## src/rtl/lenet_layer_seq.sv

```systemverilog
// rtl/lenet_layer_seq.sv - frame-level start/done sequencer for the LeNet layer controllers (optional watchdog: LAYER_TIMEOUT_EN)
module lenet_layer_seq #(
    parameter int N_LAYERS = 5,
    parameter int IDX_W    = 3,
    parameter int TO_W     = 16,
    parameter int TIMEOUT  = 40000
) (
    input  logic                clk,
    input  logic                rst,
    input  logic                frame_start,
    input  logic [N_LAYERS-1:0] layer_done,
    input  logic                err_clr,
    output logic [N_LAYERS-1:0] layer_start,
    output logic [IDX_W-1:0]    layer_idx,
    output logic                busy,
    output logic                frame_done,
    output logic                drop_err,
    output logic                err_timeout,
    output logic [IDX_W-1:0]    err_layer
);

    localparam logic [IDX_W-1:0] LAST_IDX = IDX_W'(N_LAYERS - 1);

    typedef enum logic [2:0] {
        S_IDLE,
        S_START,
        S_WAIT,
`ifdef LAYER_TIMEOUT_EN
        S_DONE,
        S_ERR
`else
        S_DONE
`endif
    } state_t;

    state_t              state;
    logic                pending;
    logic [N_LAYERS-1:0] idx_mask;
    logic                done_hit;
    logic                req_busy;

    // One-hot select of the current layer; used for both start and done matching.
    assign idx_mask = N_LAYERS'(1) << layer_idx;
    assign done_hit = |(layer_done & idx_mask);
    assign req_busy = frame_start && (state != S_IDLE);

`ifdef LAYER_TIMEOUT_EN
    logic [TO_W-1:0] wdog;
`else
    logic unused_cfg;
    assign unused_cfg  = err_clr | (TIMEOUT == TO_W);
    assign err_timeout = 1'b0;
    assign err_layer   = '0;
`endif

    // Sequencer FSM, pending/drop bookkeeping and optional watchdog.
    always_ff @(posedge clk) begin
        if (rst) begin
            state     <= S_IDLE;
            layer_idx <= '0;
            pending   <= 1'b0;
            drop_err  <= 1'b0;
`ifdef LAYER_TIMEOUT_EN
            wdog        <= '0;
            err_timeout <= 1'b0;
            err_layer   <= '0;
`endif
        end else begin
            // A request that arrives while busy is held once; a second one is lost.
            if (req_busy) begin
                if (pending) begin
                    drop_err <= 1'b1;
                end else begin
                    pending <= 1'b1;
                end
            end

            case (state)
                S_IDLE: begin
                    // pending can only be set here after an error was cleared.
                    if (frame_start || pending) begin
                        layer_idx <= '0;
                        pending   <= 1'b0;
                        state     <= S_START;
`ifdef LAYER_TIMEOUT_EN
                        err_timeout <= 1'b0;
                        err_layer   <= '0;
`endif
                    end
                end
                S_START: begin
                    // Done pulses in the start cycle are deliberately not looked at.
                    state <= S_WAIT;
`ifdef LAYER_TIMEOUT_EN
                    wdog <= '0;
`endif
                end
                S_WAIT: begin
                    if (done_hit) begin
                        if (layer_idx == LAST_IDX) begin
                            state <= S_DONE;
                        end else begin
                            layer_idx <= layer_idx + IDX_W'(1);
                            state     <= S_START;
                        end
`ifdef LAYER_TIMEOUT_EN
                    end else if (wdog == TO_W'(TIMEOUT - 1)) begin
                        state       <= S_ERR;
                        err_timeout <= 1'b1;
                        err_layer   <= layer_idx;
                        pending     <= 1'b0;
                    end else begin
                        wdog <= wdog + TO_W'(1);
`endif
                    end
                end
                S_DONE: begin
                    // A request held or arriving now is served back-to-back.
                    if (pending || frame_start) begin
                        pending   <= 1'b0;
                        layer_idx <= '0;
                        state     <= S_START;
                    end else begin
                        state <= S_IDLE;
                    end
                end
`ifdef LAYER_TIMEOUT_EN
                S_ERR: begin
                    if (err_clr) begin
                        state <= S_IDLE;
                    end
                end
`endif
                default: state <= S_IDLE;
            endcase
        end
    end

    // Outputs decode only registered state: no input-to-output combinational path.
    assign layer_start = (state == S_START) ? idx_mask : '0;
    assign busy        = (state != S_IDLE);
    assign frame_done  = (state == S_DONE);

endmodule

```

## config.mk

```make
export PLATFORM = asap7
export DESIGN_NAME = lenet_layer_seq
export DESIGN_NICKNAME = d
export VERILOG_FILES = /design/src/rtl/lenet_layer_seq.sv
export SDC_FILE = /design/constraint.sdc
export NUM_CORES = 1
export LEC_CHECK = 0
export ABC_AREA = 1
export ABC_CLOCK_PERIOD_IN_PS = 246
export BUFFER_PORTS_ARGS = -buffer_cell BUFx2_ASAP7_75t_R
export CAP_MARGIN = 10
export CORE_MARGIN = 1.5
export CORE_UTILIZATION = 56
export CORNER = BC
export CTS_BUF_LIST = BUFx4_ASAP7_75t_R BUFx8_ASAP7_75t_R
export DETAILED_ROUTE_END_ITERATION = 16
export GPL_TIMING_DRIVEN = 0
export PLACE_DENSITY = 0.94
export SYNTH_ARGS = -nofsm -noshare
export SYNTH_HDL_FRONTEND = slang
export SYNTH_SLANG_ARGS = --single-unit
```

## constraint.sdc

```tcl
# times in ps, capacitances in fF
create_clock -name clk -period 246 [get_ports clk]
set_input_delay 49.2 -clock clk [delete_from_list [all_inputs] [get_ports clk]]
set_output_delay 49.2 -clock clk [all_outputs]
set_load 1 [all_outputs]
```

# After elaboration in Yosys (flattened, before gate mapping)
# Cells that the tools add are included.
# W data, S select, Z words.
dict set report totals {
  regBits 8
  latchBits 0
  ram_bits 0
  romBits 0
  inputBits 9
  out_inout_bits 15
  elab_cells 38
  memories 0
}
dict set report classes {
  add_sub_neg 1
  mul 0
  div_mod_pow 0
  magnitude_cmp 0
  eq_ne 8
  n_shift 1
  mux 13
  n_bitwise 1
  n_reduce_logical 10
}
# operator count
set ops {}
lappend ops {{$mux W3} 5}
lappend ops {{$pmux W3 S4} 1}
lappend ops {{$eq A3 B2 Y1 const B} 2}
lappend ops {{$ne A2 B2 Y1 const B} 3}
lappend ops {{$pmux W3 S2} 1}
lappend ops {{$and A5 B5 Y5} 1}
lappend ops {{$mux W5} 1}
lappend ops {{$reduce_or A5 Y1} 1}
lappend ops {{$shl A1 B3 Y5 const A} 1}
lappend ops {{$mux W1} 4}
lappend ops {{$reduce_and A2 Y1} 2}
lappend ops {{$reduce_and A4 Y1} 1}
lappend ops {{$add A3 B1 Y3 const B} 1}
lappend ops {{$eq A3 B1 Y1 const B} 1}
lappend ops {{$eq A3 B3 Y1 const B} 1}
lappend ops {{$logic_not A3 Y1} 1}
lappend ops {{$reduce_bool A3 Y1} 1}
lappend ops {{$mux W2} 1}
lappend ops {{$ne A2 B1 Y1 const B} 1}
lappend ops {{$reduce_bool A2 Y1} 1}
lappend ops {{$reduce_or A2 Y1} 1}
lappend ops {{$logic_and A1 B1 Y1} 1}
lappend ops {{$logic_or A1 B1 Y1} 1}

# Depth between registers and ports, before layout
# Gate-level depths: netlist (run 1).
dict set report logic_depth {
  ltp_word 5
  depth_mapped 9
  ltp_nobuf 8
}

# Worst setup path after synthesis (run 1)
# Ideal clock, no wire load.
dict set report synth_timing {
  kind {register to register}
  from {register state[0]}
  to {register layer_idx[0]}
  setup_ps 14.8
  arrival_ps 142.4
  required_ps 231.2
  slack_ps 88.7
  path_stages_with_launch 8
  n_path_buf 0
  synth_period_minus_slack_ps 157.3
  path_cell_list {DFFHQNx1 -> INVx2 -> NOR2x1 -> AO21x1 -> NAND2x2 -> AOI21x1 -> NAND2x1 -> AOI21x1}
}
dict set report synth_via {
  elab_chain_cells 4
  word_cells_on_any_way 10
  cone_classes {eq/ne (5); mux (1); reduce/logical (4)}
}
# element line
set synth_lines {}
lappend synth_lines {{start: declaration} 36} ;# state_t state;
lappend synth_lines {{start signal: assignment} 59} ;# state <= S_IDLE;
lappend synth_lines {{start signal: assignment} 84} ;# state <= S_START;
lappend synth_lines {{start signal: assignment} 93} ;# state <= S_WAIT;
lappend synth_lines {{$eq A3 B2 Y1 / $logic_not A3 Y1 (equally long branches)} 78} ;# case (state)
lappend synth_lines {{$reduce_or A2 Y1 (no source line)} --}
lappend synth_lines {{$ne A2 B1 Y1 (no source line) / $reduce_bool A2 Y1 (equally long branches)} --}
lappend synth_lines {{$reduce_and A4 Y1 (no source line)} --}
lappend synth_lines {{end signal: assignment} 103} ;# layer_idx <= layer_idx + IDX_W'(1);
lappend synth_lines {{end: declaration} 14} ;# output logic [IDX_W-1:0] layer_idx,
# Parallel ways exist; a longest one is shown, timed or not.
# A chain may end at the register's enable or synchronous reset.

# Worst setup path in the final report (run 1)
dict set report layout_timing {
  from {register state[1]}
  to {output layer_start[4]}
}
dict set report layout_via {
  elab_chain_cells 2
}
# element line
set layout_lines {}
lappend layout_lines {{$eq A3 B1 Y1} 140} ;# assign layer_start = (state == S_START) ? idx_mask : '0;
lappend layout_lines {{$mux W5} 140}
lappend layout_lines {{end: declaration} 13} ;# output logic [N_LAYERS-1:0] layer_start,
# Every way passes these cells.

==> results of run 1 <==
[per-stage QoR]
stage | instances | worst slack, ps | area [sq um]
after floorplan | 83 | 88.7 | 9.32
after global placement | 128 | 75.9 | 11.4
after detailed placement | 128 | 75.1 | 11.4
after CTS | 132 | 38.0 | 11.8
after global routing | 132 | 32.5 | 11.8
final | 132 | 36.8 | 11.8
[flip-flops by register name, indices dropped and copies added (netlist names)]
register / count
pending: 1
drop_err: 1
state: 2
layer_idx: 3
[metal layers]
metal / routed length, um / global-route usage (%) / up-vias
M6: 0 / 0 / 0
M5: 16 / 3.05 / 0
M1: - / - / 282
M4: 19 / 2.33 / 17
M7: 0 / 0 / -
M2: 59 / 8.82 / 367
M3: 84 / 9.77 / 46
[worst min path at each step]
stage | end | slack, ps | start | cells past startpoint
detailed placement | drop_err$_SDFFE_PP0P_ | 46 | drop_err$_SDFFE_PP0P_ | 2
finish | layer_idx[2]$_SDFFE_PP0P_ | 27 | rst | 2
floorplan | drop_err$_SDFFE_PP0P_ | 47 | drop_err$_SDFFE_PP0P_ | 2
global placement | drop_err$_SDFFE_PP0P_ | 46 | drop_err$_SDFFE_PP0P_ | 2
global route | layer_idx[1]$_SDFFE_PP0P_ | 27 | rst | 2
CTS | layer_idx[2]$_SDFFE_PP0P_ | 26 | rst | 2
[power groups by stage]
stage	Clock, W	Sequential [W]	Combinational (W)
5_1_grt	0.0000573	0.0000472	0.0000335
2_1_floorplan	0	0.0000483	0.0000250
6_report	0.0000561	0.0000472	0.0000318
4_1_cts	0.0000558	0.0000472	0.0000318
3_5_place_dp	0	0.0000484	0.0000317
3_3_place_gp	0	0.0000483	0.0000313
[placed cells by master, fill, tap and decap left out]
master    instances
BUFx4             4
TIELOx1           4
INVx2             1
NOR2x1            8
INVx5             1
AND2x2            5
OR2x2             1
NOR3x2            1
INVx3             1
OA21x2            1
OA211x2           1
DFFHQNx1          7
OAI21x1           4
INVx4             1
NOR2x2            2
NAND3x1           3
AOI211x1          1
NAND2x2           4
AOI21x1           5
AO21x1            1
AND3x1            4
NAND2x1           9
INVx1            10
BUFx2            22
BUFx6f            3
[cells by family after synthesis]
| family | count (synthesis) | synth area share [%] |
|---|---|---|
| simple gates | 37 | 43.7 |
| buf+inv | 22 | 17.0 |
| other cells | 1 | 0.476 |
| compound gates | 13 | 16.7 |
| flops | 7 | 22.2 |
[final cells by class]
type / instances / area [sq um]
plain buffers: 8 / 0.802
clock buffers: 4 / 0.408
fillers: 83 / 3.32
inverters: 14 / 0.758
multi-input cells: 50 / 5.54
flip-flops and latches: 7 / 2.04
well taps: 28 / 0.816
tie cells: 4 / 0.175
repair buffers: 17 / 1.24
[worst register-to-register path: stages (launching register included)]
cell	delay, ps
DFFHQNx1	47
NOR2x1	29
NAND2x1	26
NAND2x2	14
AOI21x1	21
NAND2x1	11
AOI21x1	9
==> results.sh, run 1 <==
export IMPL_outcome="complete, no violations"
export IMPL_hpwl_um=157
export IMPL_p_switching_w=0.0000380
export IMPL_hold_buffers=0
export IMPL_nNetsFinal=114
export IMPL_slowest_stage="DFFHQNx1"
export IMPL_syn_inst=80
export IMPL_slowest_delay_ps=46
export IMPL_path_cells="NAND2x1, INVx1, AND2x2, BUFx2"
export IMPL_drive_above_1_share_pct=46.2
export IMPL_dieWidth_um=7.05
export IMPL_clkPwrFrac_pct=41.5
export IMPL_vias=712
export IMPL_hold_violations=0
export IMPL_clock_sinks=7
export IMPL_clock_latency_ps=35
export IMPL_synth_most_common_cell="INVx1"
export IMPL_ctsResizeCount=0
export IMPL_grt_overflow=0
export IMPL_wl_um=180
export IMPL_grt_usage_pct=4.89
export IMPL_initial_core_util_pct=60.8
export IMPL_syn_area_per_cell_sq_um=0.115
export IMPL_vdd_ir_drop_worst_mv=3.54
export IMPL_syn_area_sq_um=9.19
export IMPL_cp_endpoint="layer_start[4]"
export IMPL_synth_warnings=1
export IMPL_power_density_nw_per_um2=11500
export IMPL_p_leak_nw=7.99
export IMPL_numCtsBuffers=3
export IMPL_synth_common_cells="INVx1, NAND2x1, NOR2x1"
export IMPL_p_int_w=0.0000972
export IMPL_cp_max_fo=5
export IMPL_place_gp_congestion=0.484
export IMPL_setup_viol=0
export IMPL_final_util_pct=78.0
export IMPL_required_ps=197
export IMPL_r2r_end="layer_idx[1]$_SDFFE_PP0P_"
export IMPL_drv_cap=0
export IMPL_end_kind="primary output"
export IMPL_io_buffers=17
export IMPL_core_sq_um=15.1
export IMPL_r2r_start="state[1]$_SDFFE_PP0P_"
export IMPL_wl_per_cell_um=1.36
export IMPL_die_h_um=7.05
export IMPL_comb_power_share_pct=23.6
export IMPL_seq_power_share_pct=34.9
export IMPL_ant_nets=0
export IMPL_arrival_ps=160
export IMPL_yosysSeqAreaShare_pct=22.2
export IMPL_cp_depth=4
export IMPL_postCtsSetupBuffers=0
export IMPL_clock_skew_ps=1.29
export IMPL_ys_top_cells_by_area="DFFHQNx1, NAND2x1, NOR2x1"
export IMPL_grt_pass1_wl_um=307
export IMPL_min_period_ps=209
export IMPL_r2r_cells=6
export IMPL_tightest_slew_ps=45.3
export IMPL_swShare_pct=28.1
export IMPL_slew_headroom_pct=85.9
export IMPL_async_reset_ff_share_pct=0
export IMPL_ys_types=24
export IMPL_ys_flop_type="DFFHQNx1"
export IMPL_holdWs_ps=26.7
export IMPL_die_area_sq_um=49.7
export IMPL_grt_pass1_vias=740
export IMPL_dr_pass1_iters=2
export IMPL_cts_root_buffer_cell="BUFx4"
export IMPL_path_class="flop to primary output"
export IMPL_report_power_total_w=0.000135
export IMPL_crit_buf_inv=2
export IMPL_h_tree_depth=1
export IMPL_tns_ps=0
export IMPL_yosys_area_top_type="DFFHQNx1"
export IMPL_synth_seq_cells=7
export IMPL_crit_path_start_kind="flop"
export IMPL_cts_tree="built"
export IMPL_synth_top_area_share_pct=22.2
export IMPL_grt_max_degree=8
export IMPL_fin_crit_sh_pct=85.0
export IMPL_critPathTopFamily="flip-flops"
export IMPL_row_count=14
export IMPL_syn2layout_area_growth_pct=28.3
export IMPL_rsz0062_at_grt="no"
export IMPL_max_clock_freq_mhz=4780
export IMPL_vias_per_cell=5.39
export IMPL_drt_iter0_drc=13
export IMPL_slew_violations=0
export IMPL_rrSetupSlack_ps=78
export IMPL_clk_path_buf_depth=2
export IMPL_startpoint="state[1]$_SDFFE_PP0P_"
export IMPL_hp_class="primary input to flop"
export IMPL_path_clk_slew_ps=10
export IMPL_drc_errors=0
export IMPL_antenna_cells=0
export IMPL_ioPinCount=24
No activity file was read; power rests on OpenSTA's default activity.
==> run 2: changes to the inputs <==
Settings changed: CORE_UTILIZATION 56 to 45, CTS_BUF_LIST BUFx4_ASAP7_75t_R BUFx8_ASAP7_75t_R to BUFx4_ASAP7_75t_R, PLACE_DENSITY 0.94 to 0.8.
==> run 2 against run 1 <==
Total power shrank 1.1%. Via count decreased by 3.9%. Maximum frequency grew 0.13%. Global-route usage shrank 1.1 points. Hold slack got worse by 0.77 ps. Die area rose by 14%. Final area up 0.99%. First-iteration DRC count is 15% lower. Register-to-register slack hardly changed. Clock power fell by 3%. Cell count rose by 3.0%. Sequential share of layout area shrank 0.17 points. Largest cell class unchanged. Largest power group unchanged.
==> results.sh, run 2 (synthesis results as in run 1) <==
export IMPL_outcome="complete, no violations"
export IMPL_grt_usage_pct=3.82
export IMPL_clock_sinks=7
export IMPL_tightest_slew_ps=44.7
export IMPL_clock_skew_ps=0.926
export IMPL_tns_ps=0
export IMPL_crit_path_start_kind="flop"
export IMPL_clock_latency_ps=34
export IMPL_holdWs_ps=25.9
export IMPL_grt_pass1_vias=663
export IMPL_m4_usage_pct=1.58
export IMPL_wl_per_cell_um=1.26
export IMPL_dr_pass1_iters=2
export IMPL_grt_overflow=0
export IMPL_vdd_ir_drop_worst_mv=5.83
export IMPL_ioPinCount=24
export IMPL_path_cells="INVx2, NAND2x1, INVx1, AND3x1, BUFx2"
export IMPL_drv_cap=0
export IMPL_clkPwrFrac_pct=40.9
export IMPL_drc_errors=0
export IMPL_die_h_um=7.52
export IMPL_grt_pass1_wl_um=278
export IMPL_seq_power_share_pct=35.3
export IMPL_drive_above_1_share_pct=46.2
export IMPL_wl_um=172
export IMPL_antenna_cells=0
export IMPL_hpwl_um=154
export IMPL_slew_violations=0
export IMPL_nNetsFinal=114
export IMPL_use_m3_pct=7.56
export IMPL_min_period_ps=209
export IMPL_final_common_cell="BUFx2"
export IMPL_setup_viol=0
export IMPL_vias=684
export IMPL_largest_reg_flops=3
export IMPL_top_register="layer_idx"
export IMPL_hold_violations=0
export IMPL_io_buffers=17
export IMPL_vias_per_cell=5.03
export IMPL_rsz0062_at_grt="no"
export IMPL_dieWidth_um=7.52
export IMPL_swShare_pct=27.3
export IMPL_core_sq_um=19.4
export IMPL_fin_crit_sh_pct=84.9
export IMPL_layout_common_cells="BUFx2, INVx1, NAND2x1"
export IMPL_p_int_w=0.0000972
export IMPL_ant_nets=0
export IMPL_hold_buffers=0
export IMPL_max_clock_freq_mhz=4790
export IMPL_clk_path_buf_depth=2
export IMPL_comb_power_share_pct=23.8
export IMPL_place_gp_congestion=0.473
export IMPL_gr_usage_m2_pct=6.96
export IMPL_ctsResizeCount=0
export IMPL_cp_max_fo=5
export IMPL_end_kind="primary output"
export IMPL_p_switching_w=0.0000365
export IMPL_top_usage_layer="M3"
export IMPL_slowest_delay_ps=44
export IMPL_required_ps=197
export IMPL_cts_root_buffer_cell="BUFx4"
export IMPL_p_leak_nw=7.99
export IMPL_path_class="flop to primary output"
export IMPL_reg_top3="layer_idx x3, state x2"
export IMPL_drt_iter0_drc=11
export IMPL_slew_headroom_pct=86.0
export IMPL_initial_core_util_pct=47.4
export IMPL_cts_tree="built"
export IMPL_hp_class="primary input to flop"
export IMPL_syn2layout_area_growth_pct=29.5
export IMPL_postCtsSetupBuffers=0
export IMPL_numCtsBuffers=3
export IMPL_grt_max_degree=8
export IMPL_row_count=16
export IMPL_arrival_ps=160
export IMPL_slowest_stage="DFFHQNx1"
export IMPL_die_area_sq_um=56.5
export IMPL_path_clk_slew_ps=10
export IMPL_h_tree_depth=1
export IMPL_power_density_nw_per_um2=11200
run 2: final cells by class:
type | instances | area (sq um)
plain buffers | 8 | 0.802
clock buffers | 4 | 0.408
fillers | 120 | 7.46
inverters | 14 | 0.758
multi-input cells | 50 | 5.54
flip-flops and latches | 7 | 2.04
well taps | 32 | 0.933
tie cells | 4 | 0.175
repair buffers | 17 | 1.24
run 2: power by group through the flow:
stage	sequential [W]	clock (W)	combinational, W
finish	0.0000472	0.0000546	0.0000318
global route	0.0000473	0.0000561	0.0000333
CTS	0.0000472	0.0000546	0.0000319
detailed placement	0.0000484	0	0.0000318
global placement	0.0000483	0	0.0000313
floorplan	0.0000483	0	0.0000250
run 2: per-layer routing:
metal | vias to the layer above | wire length (um)
M2 | 356 | 60
M1 | 282 | -
M6 | 0 | 0
M4 | 13 | 15
M5 | 0 | 13
M3 | 33 | 83
M7 | - | 0
run 2: final timing paths:
kind                                       startpoint                        end  slack [ps]  cells after the start
worst max-delay path            state[0]$_SDFFE_PP0P_             layer_start[2]          37                      5
worst min-delay path                              rst  layer_idx[0]$_SDFFE_PP0P_          26                      2
worst max register to register  state[0]$_SDFFE_PP0P_  layer_idx[1]$_SDFFE_PP0P_          80                      7
worst min register to register  drop_err$_SDFFE_PP0P_      drop_err$_SDFFE_PP0P_          46                      2
run 2: metrics by stage:
| step | cell area, sq um | util, % | setup WS (ps) | instances | power (W) |
|---|---|---|---|---|---|
| final | 11.9 | 61.4 | 37.1 | 136 | 0.000134 |
| after global routing | 11.9 | 61.4 | 31.1 | 136 | 0.000137 |
| after CTS | 11.9 | 61.4 | 37.4 | 136 | 0.000134 |
| after detailed placement | 11.5 | 59.3 | 74.9 | 132 | 0.0000802 |
| after global placement | 11.5 | 59.3 | 75.9 | 132 | 0.0000796 |
| after floorplan | 9.32 | - | 88.7 | 83 | 0.0000732 |
run 2: critical path, delay by kind of cell (launching register included):
family	cells	cell delay, ps
DFF	1	44
buffers and inverters	3	44
and+or+nand+nor	2	37
==> run 3: changes to the inputs <==
Settings changed: ABC_CLOCK_PERIOD_IN_PS 246 to 199.
Clock period 246 ps to 199 ps, I/O delays scaled along.
==> run 3 against run 2 <==
Sequential share of layout area shrank 0.21 points. Via count shrank 1.2%. Register-to-register slack lost 52 ps. Highest routed layer unchanged. Clock power grew 23%. Critical path type unchanged. Clock-buffer cell count is the same. Clock skew is essentially flat. Critical path depth is the same. Global-route usage is essentially flat. Critical endpoint unchanged. Wire length grew 1.7%.
==> results.sh, run 3 (synthesis results as in run 1) <==
export IMPL_wl_m2_um=59
export IMPL_outcome="complete, no violations"
export IMPL_rrSetupSlack_ps=28
export IMPL_hold_buffers=0
export IMPL_final_common_cell="BUFx2"
export IMPL_top_register="layer_idx"
export IMPL_final_util_pct=62.2
export IMPL_clk_path_buf_depth=2
export IMPL_tightest_slew_ps=44.7
export IMPL_vias_per_cell=4.93
export IMPL_fin_cells=137
export IMPL_die_area_sq_um=56.5
export IMPL_drive_above_1_share_pct=47.6
export IMPL_vias=676
export IMPL_swShare_pct=27.4
export IMPL_ioPinCount=24
export IMPL_power_density_nw_per_um2=13900
export IMPL_hold_violations=0
export IMPL_path_class="flop to primary output"
export IMPL_h_tree_depth=1
export IMPL_seq_power_share_pct=35.0
export IMPL_comb_power_share_pct=24.6
export IMPL_topRoutingLayerUsed="M5"
export IMPL_cts_root_buffer_cell="BUFx4"
export IMPL_clock_latency_ps=34
export IMPL_required_ps=159
export IMPL_clkPwrFrac_pct=40.3
export IMPL_fin_crit_sh_pct=97.6
export IMPL_largest_reg_flops=3
export IMPL_clock_skew_ps=0.942
export IMPL_grt_pass1_vias=670
export IMPL_nNetsFinal=115
export IMPL_p_leak_nw=8.18
export IMPL_numCtsBuffers=3
export IMPL_placedCellCount=132
export IMPL_holdWs_ps=16.6
export IMPL_die_h_um=7.52
export IMPL_core_sq_um=19.4
export IMPL_post_dp_cell_area_sq_um=11.5
export IMPL_p_int_w=0.000121
export IMPL_slew_headroom_pct=86.0
export IMPL_slew_violations=0
export IMPL_syn2layout_area_growth_pct=31.1
export IMPL_path_clk_slew_ps=10
export IMPL_dieWidth_um=7.52
export IMPL_fin_area_sq_um=12.0
export IMPL_tns_ps=0
export IMPL_ant_nets=0
export IMPL_arrival_ps=154
export IMPL_rsz0062_at_grt="no"
export IMPL_dr_pass1_iters=2
export IMPL_place_gp_congestion=0.473
export IMPL_row_count=16
export IMPL_hp_class="primary input to flop"
export IMPL_hpwl_um=154
export IMPL_cp_max_fo=5
export IMPL_setup_viol=0
export IMPL_dr_wl_m4_um=16
export IMPL_layout_common_cells="BUFx2, INVx1, NOR2x1, NAND2x1, DFFHQNx1"
export IMPL_p_switching_w=0.0000457
export IMPL_clock_sinks=7
export IMPL_reg_top3="layer_idx x3, state x2"
export IMPL_max_clock_freq_mhz=5150
export IMPL_end_kind="primary output"
export IMPL_initial_core_util_pct=47.4
export IMPL_io_buffers=17
export IMPL_min_period_ps=194
export IMPL_wl_um=175
export IMPL_grt_usage_pct=3.86
export IMPL_drv_cap=0
export IMPL_wl_per_cell_um=1.28
export IMPL_drt_iter0_drc=10
export IMPL_crit_path_start_kind="flop"
export IMPL_vdd_ir_drop_worst_mv=7.20
export IMPL_route_m3_wl_um=86
export IMPL_cts_tree="built"
export IMPL_grt_max_degree=8
export IMPL_antenna_cells=0
export IMPL_grt_overflow=0
export IMPL_drc_errors=0
export IMPL_grt_pass1_wl_um=280
==> run 3: power groups by stage <==
stage / sequential (W) / clock [W] / combinational, W
2_1_floorplan: 0.0000597 / 0 / 0.0000309
3_3_place_gp: 0.0000597 / 0 / 0.0000387
3_5_place_dp: 0.0000598 / 0 / 0.0000393
4_1_cts: 0.0000586 / 0.0000675 / 0.0000399
5_1_grt: 0.0000586 / 0.0000693 / 0.0000431
6_report: 0.0000585 / 0.0000673 / 0.0000411
==> run 3: path summary, 6_finish.rpt <==
kind,start,end,depth (start not counted)
min reg2reg,drop_err$_SDFFE_PP0P_,drop_err$_SDFFE_PP0P_,2
max,state[0]$_SDFFE_PP0P_,layer_start[2],5
min,rst,layer_idx[0]$_SDFFE_PP0P_,2
max reg2reg,state[1]$_SDFFE_PP0P_,layer_idx[1]$_SDFFE_PP0P_,6
==> run 3: worst max-delay path, cell delays in order (launching register included) <==
cell and delay [ps]:
DFFHQNx1 43, INVx2 14, NAND2x2 12, INVx1 16, AND3x1 21, BUFx2 14
==> run 3: layout make-up <==
type,count,area [sq um]
timing repair buffer,18,1.33
clock buffer,4,0.408
sequential,7,2.04
buffer,8,0.802
tap,32,0.933
tie,4,0.175
multi-input combinational,50,5.60
inverter,14,0.758
fill,121,7.32
==> run 3: through the flow <==
stage	worst slack, ps	total power [W]
5_1_grt	0.835	0.000171
6_report	4.76	0.000167
2_1_floorplan	41.7	0.0000905
4_1_cts	4.90	0.000166
3_3_place_gp	34.1	0.0000984
3_5_place_dp	30.2	0.0000991
==> run 3: timing repair <==
action	CTS	global route
setup buffers	0	1
gates resized for setup	1	0
setup endpoints to repair	3	1
==> run 3: routing by layer <==
| layer | GRT usage (%) | vias up |
|---|---|---|
| M1 | - | 284 |
| M2 | 6.96 | 341 |
| M3 | 7.78 | 38 |
| M4 | 1.51 | 13 |
| M7 | 0 | - |
| M5 | 2.63 | 0 |
| M6 | 0 | 0 |
